## config.mk

```make
export PLATFORM = ihp-sg13g2
export DESIGN_NAME = ssp_tx_ctrl
export DESIGN_NICKNAME = d
export VERILOG_FILES = /design/src/rtl/ssp_tx_ctrl.sv
export SDC_FILE = /design/constraint.sdc
export NUM_CORES = 1
export LEC_CHECK = 0
export BUFFER_PORTS_ARGS = -buffer_cell sg13g2_buf_2
export CAP_MARGIN = 15
export CORE_AREA = 20 20 83 86
export CTS_CLUSTER_DIAMETER = 150
export DETAILED_ROUTE_END_ITERATION = 8
export DIE_AREA = 0 0 103 106
export GPL_TIMING_DRIVEN = 0
export MAX_ROUTING_LAYER = Metal4
export SYNTH_ARGS = -nofsm -noshare
export SYNTH_HDL_FRONTEND = slang
export SYNTH_SLANG_ARGS = --single-unit
```

## constraint.sdc

```tcl
create_clock -name clk_i -period 0.95 [get_ports clk_i]
set_clock_uncertainty 0.15 [all_clocks]
set_input_delay 0.19 -clock clk_i [delete_from_list [all_inputs] [get_ports clk_i]]
set_output_delay 0.19 -clock clk_i [all_outputs]
set_load 0.005 [all_outputs]
```

## src/rtl/ssp_tx_ctrl.sv

```systemverilog
// SSP transmit sequencer: pops FIFO bytes into shift_reg_tx and generates the
// serial clock, the TI-style frame-sync pulse and the per-bit shift strobes.
//
// state | meaning
// IDLE  | no frame; launches one when enabled and the FIFO has data
// FRAME | frame-sync phase, one serial-clock period with fss_o high
// SHIFT | DATA_W bit periods; shift strobes at the start of bits 1..DATA_W-1
module ssp_tx_ctrl #(
  parameter int DATA_W  = 8,
  parameter int CLK_DIV = 2
) (
  input  logic clk_i,
  input  logic rst_i,
  input  logic enable,
  input  logic fifo_empty,
  output logic fifo_rd,
  output logic ld,
  output logic shift,
  output logic sclk_o,
  output logic fss_o,
  output logic busy,
  output logic done
);

  localparam int CNT_W = $clog2(2 * CLK_DIV);
  localparam int BIT_W = $clog2(DATA_W);
  localparam logic [CNT_W-1:0] CNT_LAST = CNT_W'(2 * CLK_DIV - 1);
  localparam logic [CNT_W-1:0] CNT_HALF = CNT_W'(CLK_DIV);
  localparam logic [BIT_W-1:0] BIT_LAST = BIT_W'(DATA_W - 1);

  typedef enum logic [1:0] {
    IDLE  = 2'd0,
    FRAME = 2'd1,
    SHIFT = 2'd2
  } state_t;

  state_t           state, state_next;
  logic [CNT_W-1:0] cnt, cnt_next;
  logic [BIT_W-1:0] bit_cnt, bit_cnt_next;
  logic             start;
  logic             pop;

  always_ff @(posedge clk_i or posedge rst_i) begin
    if (rst_i) begin
      state   <= IDLE;
      cnt     <= '0;
      bit_cnt <= '0;
    end else begin
      state   <= state_next;
      cnt     <= cnt_next;
      bit_cnt <= bit_cnt_next;
    end
  end

  assign start = enable && !fifo_empty;

  always_comb begin
    state_next   = state;
    cnt_next     = cnt;
    bit_cnt_next = bit_cnt;
    pop          = 1'b0;
    shift        = 1'b0;
    fss_o        = 1'b0;
    busy         = 1'b0;
    done         = 1'b0;
    case (state)
      IDLE: begin
        cnt_next     = '0;
        bit_cnt_next = '0;
        if (start) begin
          pop        = 1'b1;
          state_next = FRAME;
        end
      end
      FRAME: begin
        fss_o = 1'b1;
        busy  = 1'b1;
        if (cnt == CNT_LAST) begin
          cnt_next     = '0;
          bit_cnt_next = '0;
          state_next   = SHIFT;
        end else begin
          cnt_next = cnt + 1'b1;
        end
      end
      SHIFT: begin
        busy = 1'b1;
        // MSB is on q straight after the load, so bit 0 gets no strobe
        shift = (cnt == '0) && (bit_cnt != '0);
        if (cnt == CNT_LAST) begin
          cnt_next = '0;
          if (bit_cnt == BIT_LAST) begin
            done         = 1'b1;
            bit_cnt_next = '0;
            if (start) begin
              pop        = 1'b1;
              state_next = FRAME;
            end else begin
              state_next = IDLE;
            end
          end else begin
            bit_cnt_next = bit_cnt + 1'b1;
          end
        end else begin
          cnt_next = cnt + 1'b1;
        end
      end
      default: begin
        state_next   = IDLE;
        cnt_next     = '0;
        bit_cnt_next = '0;
      end
    endcase
  end

  // The IDLE pop is combinational on the inputs; mask it so reset keeps it low.
  assign fifo_rd = pop && !rst_i;
  assign ld      = fifo_rd;
  assign sclk_o  = (state != IDLE) && (cnt < CNT_HALF);

endmodule

```

==> results.sh, run 1 <==
export IMPL_cp_start_kind="flop"
export IMPL_worstMarginPinSlew_ns=0.158
export IMPL_first_global_vias=469
export IMPL_grt_ovfl_total=0
export IMPL_antenna_found_initial=0
export IMPL_pre_cts_slack_ns=-0.214
export IMPL_end_kind="output port"
export IMPL_path_max_fanout=4
export IMPL_grt_max_degree=9
export IMPL_maxCapViolations=0
export IMPL_diodes=0
export IMPL_arrival_ns=0.82
export IMPL_violations="setup timing"
export IMPL_syn_to_final_growth_pct=55.3
export IMPL_p_per_area_nw_per_um2=1150
export IMPL_vias_per_cell=6.00
export IMPL_syn_area_sq_um=719
export IMPL_antenna_left=0
export IMPL_vdd_drop_max_mv=7.37
export IMPL_grt_use_total_pct=3.68
export IMPL_slew_limit_headroom_pct=93.7
export IMPL_placed_cells=57
export IMPL_instances_no_fill=85
export IMPL_clk_latency_ns=0.15
export IMPL_period_needed_ns=1.16
export IMPL_fill_cells=270
export IMPL_max_freq_mhz=864
export IMPL_p_leak_nw=169
export IMPL_path_clk_slew_ns=0.05
export IMPL_port_buffers=10
export IMPL_cts_sinks=7
export IMPL_grt_pass1_wl_microns=2980
export IMPL_gp_congestion=0.587
export IMPL_synth_cell_type_count=22
export IMPL_final_net_count=90
export IMPL_io_pins=11
export IMPL_drive_gt1_share_pct=48.2
export IMPL_yosysSeqAreaShare_pct=47.7
export IMPL_total_power_mw=1.29
export IMPL_vias=510
export IMPL_drc=0
export IMPL_syn_avg_cell_area_sq_um=15.3
export IMPL_rsz0062_at_grt="true"
export IMPL_routedWlPerCell_microns=23.7
export IMPL_hp_class="primary input to flop"
export IMPL_syn_inst=47
export IMPL_die_x_microns=103
export IMPL_dpl_hpwl_microns=1160
export IMPL_cts_tree="built"
export IMPL_status="finished, violations left"
export IMPL_path_class="flop to output port"
export IMPL_cts_buffers=3
export IMPL_final_setup_worst_slack_ns=-0.207
export IMPL_initial_core_util_pct=19.0
export IMPL_nWellTaps=0
export IMPL_min_period_over_period_pct=122
export IMPL_ys_ff_latch=7
export IMPL_rows=16
export IMPL_cts_root_buffer="buf_2"
export IMPL_setup_viol=10
export IMPL_die_h_microns=106
export IMPL_worstPathRequired_ns=0.61
export IMPL_slew_viol_final=0
export IMPL_hold_violations=0
export IMPL_drv_fanout=0
export IMPL_core_sq_um=3770
export IMPL_yosysWarnings=1
export IMPL_syn_nets=51
export IMPL_dr_pass1_iters=4
export IMPL_htree_num_levels=1
export IMPL_final_cell_mix="buf_1 (18), buf_2 (18), nand3_1 (6), dfrbpq_2 (6), nor2_2 (4)"
export IMPL_drt_initial_drc_count=49
export IMPL_wl_microns=2020
export IMPL_cts_buffer_depth=2
export IMPL_die_area_sq_um=10900
==> final timing paths <==
| path | start | end | slack, ns | depth (start not counted) |
|---|---|---|---|---|
| min reg2reg | bit_cnt[2]$_DFFE_PP0P_ | bit_cnt[2]$_DFFE_PP0P_ | 0.21 | 2 |
| max | bit_cnt[0]$_DFFE_PP0P_ | ld | -0.21 | 5 |
| max reg2reg | state[0]$_DFFE_PP0P_ | bit_cnt[2]$_DFFE_PP0P_ | -0.07 | 7 |
| max in group asynchronous | rst_i | bit_cnt[2]$_DFFE_PP0P_ | 0.45 | 2 |
| min | enable | state[0]$_DFFE_PP0P_ | 0.09 | 3 |
| min in group asynchronous | rst_i | cnt[1]$_DFF_PP0_ | 0.17 | 2 |
==> repair_timing <==
action / 4_1_cts / 5_1_grt
setup buffers: 18 / 9
hold buffers: 0 / 0
pin swaps: 6 / 8
gates resized for setup: 13 / 12
setup endpoints to repair: 7 / 12
==> cell families (layout without fill, tap and decap cells) <==
| logic type | Yosys count | in the layout | share of synthesized area (%) |
|---|---|---|---|
| xor+xnor | 1 | 1 | 2.02 |
| buf+inv | 4 | 42 | 3.54 |
| simple gates | 27 | 27 | 35.6 |
| compound gates | 8 | 8 | 11.1 |
| flops | 7 | 7 | 47.7 |
==> registers in the layout, indices dropped and copies added, names as in the netlist <==
name / flops
cnt: 2
state: 2
bit_cnt: 3
==> cell type report <==
class,count,area [sq um],share of cell area [%]
multi-input combinational,36,396,35.4
buffer,1,7.26,0.650
clock inverter,1,5.44,0.488
inverter,3,20.0,1.79
sequential,7,354,31.7
timing repair buffer,34,307,27.5
clock buffer,3,27.2,2.44
==> layer usage <==
metal | GRT usage [%] | vias up | routed length, microns | part of all wire, %
Metal1 | - | 247 | - | -
Metal2 | 7.26 | 241 | 1130 | 56
Metal3 | 3.75 | 22 | 771 | 38
Metal4 | 0 | 0 | 112 | 5.6
Metal5 | - | - | 0 | 0
==> Yosys cell counts <==
cell | instances | area share [%]
a21o_1 | 1 | 1.8
a21oi_1 | 2 | 2.5
a22oi_1 | 2 | 3.0
and2_1 | 1 | 1.3
and3_1 | 1 | 1.8
buf_1 | 1 | 1.0
dfrbpq_1 | 7 | 48
inv_1 | 2 | 1.5
inv_2 | 1 | 1.0
nand2_1 | 3 | 3.0
nand2b_1 | 1 | 1.3
nand3_1 | 6 | 7.6
nand3b_1 | 1 | 1.8
nand4_1 | 2 | 3.0
nor2_1 | 5 | 5.1
nor2_2 | 1 | 1.5
nor2b_2 | 2 | 3.5
nor3_1 | 2 | 2.5
nor4_1 | 1 | 1.5
o21ai_1 | 3 | 3.8
or3_1 | 1 | 1.8
xnor2_1 | 1 | 2.0
==> stage by stage <==
| step | instance area, sq um | util, % | TNS, ns | hold WS (ns) |
|---|---|---|---|---|
| final | 1120 | 29.6 | -1.04 | 0.0863 |
| after floorplan | 719 | - | 0 | 0.141 |
| after CTS | 1010 | 26.8 | -0.751 | 0.0732 |
| after global routing | 1120 | 29.6 | -1.48 | 0.0975 |
| after detailed placement | 809 | 21.4 | -0.456 | 0.186 |
| after global placement | 809 | 21.4 | -0.389 | 0.179 |
==> worst max-delay path, cell delays in order, from the launching register on <==
cell and delay [ns]:
dfrbpq_2 0.21, and3_1 0.16, nand2_2 0.07, a21oi_2 0.07
buf_1 0.08, buf_2 0.07
==> report_power, final <==
| part | switching, mW | internal (mW) |
|---|---|---|
| registers | 0.0495 | 0.510 |
| clock network | 0.0750 | 0.0657 |
| logic | 0.264 | 0.323 |
| total | 0.388 | 0.899 |
(Power assumes the default switching activity.)
==> run 2: changes to the inputs <==
- ABC_AREA: not set -> 1
==> results.sh, run 2 <==
export IMPL_status="finished, violations left"
export IMPL_violations="setup timing"
export IMPL_path_class="flop to output port"
export IMPL_rows=16
export IMPL_yosys_top_cells_count="nand2_1 (10), inv_1 (8), dfrbpq_1 (7)"
export IMPL_path_clk_slew_ns=0.05
export IMPL_synth_flop_cell="dfrbpq_1"
export IMPL_cts_buffer_depth=2
export IMPL_cp_slowest_stage_delay_ns=0.21
export IMPL_syn_avg_cell_area_sq_um=13.7
export IMPL_grt_pass1_wl_microns=2650
export IMPL_drv_fanout=0
export IMPL_final_cell_mix="buf_1 (19), buf_2 (16), nand2_1 (8), inv_1 (6), dfrbpq_2 (6)"
export IMPL_rsz0062_at_grt="true"
export IMPL_cts_hold_buf=0
export IMPL_p_per_area_nw_per_um2=1240
export IMPL_vias_per_cell=5.27
export IMPL_layout_commonest_cell="buf_1"
export IMPL_startpoint="bit_cnt[2]$_DFFE_PP0P_"
export IMPL_cp_cell_sequence="nand3_1 > nand2_2 > nand3_1 > nor2_2 > buf_1 > buf_2"
export IMPL_htree_num_levels=1
export IMPL_path_buf_inv=2
export IMPL_min_period_over_period_pct=130
export IMPL_cts_tree="built"
export IMPL_vdd_drop_max_mv=4.54
export IMPL_reg_top3="bit_cnt: 3 flops, cnt: 2 flops, state: 2 flops"
export IMPL_final_setup_worst_slack_ns=-0.288
export IMPL_end_kind="output port"
export IMPL_worstMarginPinSlew_ns=0.208
export IMPL_crit_top_cell="nand3_1"
export IMPL_yosysSeqAreaShare_pct=50.1
export IMPL_instances_no_fill=85
export IMPL_cts_root_buffer="buf_2"
export IMPL_syn_to_final_growth_pct=51.2
export IMPL_period_needed_ns=1.24
export IMPL_die_area_sq_um=10900
export IMPL_hold_violations=0
export IMPL_hp_start="fifo_empty"
export IMPL_syn_area_sq_um=684
export IMPL_slowest_stage="dfrbpq_2"
export IMPL_routedWlPerCell_microns=22.0
export IMPL_path_max_fanout=4
export IMPL_reg2reg_from="state[0]$_DFFE_PP0P_"
export IMPL_gp_congestion=0.628
export IMPL_initial_core_util_pct=18.1
export IMPL_antenna_left=0
export IMPL_final_net_count=90
export IMPL_maxCapViolations=0
export IMPL_grt_use_total_pct=3.23
export IMPL_max_freq_mhz=808
export IMPL_diodes=0
export IMPL_wl_microns=1870
export IMPL_final_util_pct=27.4
export IMPL_synth_top_area_share_pct=50.1
export IMPL_nWellTaps=0
export IMPL_cp_top_family="simple AND/OR/NAND/NOR gates"
export IMPL_cts_sinks=7
export IMPL_syn_nets=54
export IMPL_yosysTopAreaCell="dfrbpq_1"
export IMPL_port_buffers=10
export IMPL_die_h_microns=106
export IMPL_grt_max_degree=8
export IMPL_die_x_microns=103
export IMPL_antenna_found_initial=0
export IMPL_arrival_ns=0.90
export IMPL_synth_cell_type_count=13
export IMPL_setup_viol=9
export IMPL_drt_initial_drc_count=24
export IMPL_dr_pass1_iters=4
export IMPL_slew_viol_final=0
export IMPL_first_global_vias=446
export IMPL_worstPathRequired_ns=0.61
export IMPL_io_pins=11
export IMPL_core_sq_um=3770
export IMPL_dpl_hpwl_microns=1080
export IMPL_cts_buffers=3
export IMPL_drc=0
export IMPL_largest_reg_flops=3
export IMPL_vias=448
export IMPL_clk_latency_ns=0.16
export IMPL_hp_class="primary input to flop"
export IMPL_grt_ovfl_total=0
export IMPL_max_flop_register="bit_cnt"
export IMPL_cp_start_kind="flop"
export IMPL_total_power_mw=1.28
export IMPL_yosysWarnings=1
export IMPL_synth_most_common_cell="nand2_1"
export IMPL_p_leak_nw=172
export IMPL_placed_cells=60
export IMPL_syn_inst=50
export IMPL_ys_top_cells_by_area="dfrbpq_1 (50%), nand2_1 (11%), a21oi_1 (8.0%)"
export IMPL_slew_limit_headroom_pct=91.7
export IMPL_drive_gt1_share_pct=41.2
export IMPL_ys_ff_latch=7
[run 2: cell types whose count changed after synthesis, moves of 2 or more]
cell,change
o21ai_1,-3
nand4_1,-2
a22oi_1,-2
nand2_1,+7
inv_1,+6
nor2b_2,-2
a21oi_1,+4
[run 2: tightest hold or removal path: stages]
cell and delay, ns:
buf_2 0.05, nor3_1 0.03, nand3_1 0.06, buf_1 0.08, nand2_1 0.04
[run 2: final timing paths]
check,to,slack (ns),depth (start not counted)
min in group asynchronous,state[0]$_DFFE_PP0P_,0.27,2
setup / recovery,ld,-0.29,6
hold reg to reg,bit_cnt[2]$_DFFE_PP0P_,0.18,2
max in group asynchronous,state[1]$_DFFE_PP0P_,0.35,2
hold / removal,state[0]$_DFFE_PP0P_,0.17,5
setup reg to reg,state[1]$_DFFE_PP0P_,-0.02,6
[run 2: what timing repair did]
item	CTS	global route
gates resized for setup	11	11
cloned	0	0
pin swaps	7	7
endpoints found under the setup margin	13	13
setup buffers	12	11
[run 2: cells by family after synthesis]
group	after synthesis	share of synthesized area (%)
AO/OA/AOI/OAI	6	7.96
XOR/XNOR	1	2.12
buffers and inverters	9	7.43
flip-flops	7	50.1
AND/OR/NAND/NOR	27	32.4
[run 2: power by group]
group	switching, mW	internal, mW
logic	0.284	0.252
registers	0.0597	0.541
clock network	0.0750	0.0657
[run 2: layout make-up]
class / count / area, sq um
plain buffers: 1 / 7.26
clock buffers: 3 / 27.2
clock inverters: 1 / 5.44
fillers: 277 / 2740
inverters: 8 / 56.2
multi-input cells: 34 / 336
flip-flops and latches: 7 / 354
repair buffers: 31 / 249
[run 2: through the flow]
stage	instance area, sq um	hold WS, ns	setup TNS [ns]	setup slack, ns
CTS	933	0.147	-1.20	-0.294
floorplan	686	0.137	-0.0669	-0.0669
detailed placement	777	0.171	-0.862	-0.245
finish	1030	0.170	-1.30	-0.288
global placement	777	0.162	-0.699	-0.215
global route	1030	0.195	-1.99	-0.402
[run 2: metal layers]
metal	part of all wire, %	wire length (microns)	track usage [%]
Metal2	56	1050	5.93
Metal3	44	817	3.62
Metal4	0	0	0
Metal5	0	0	-
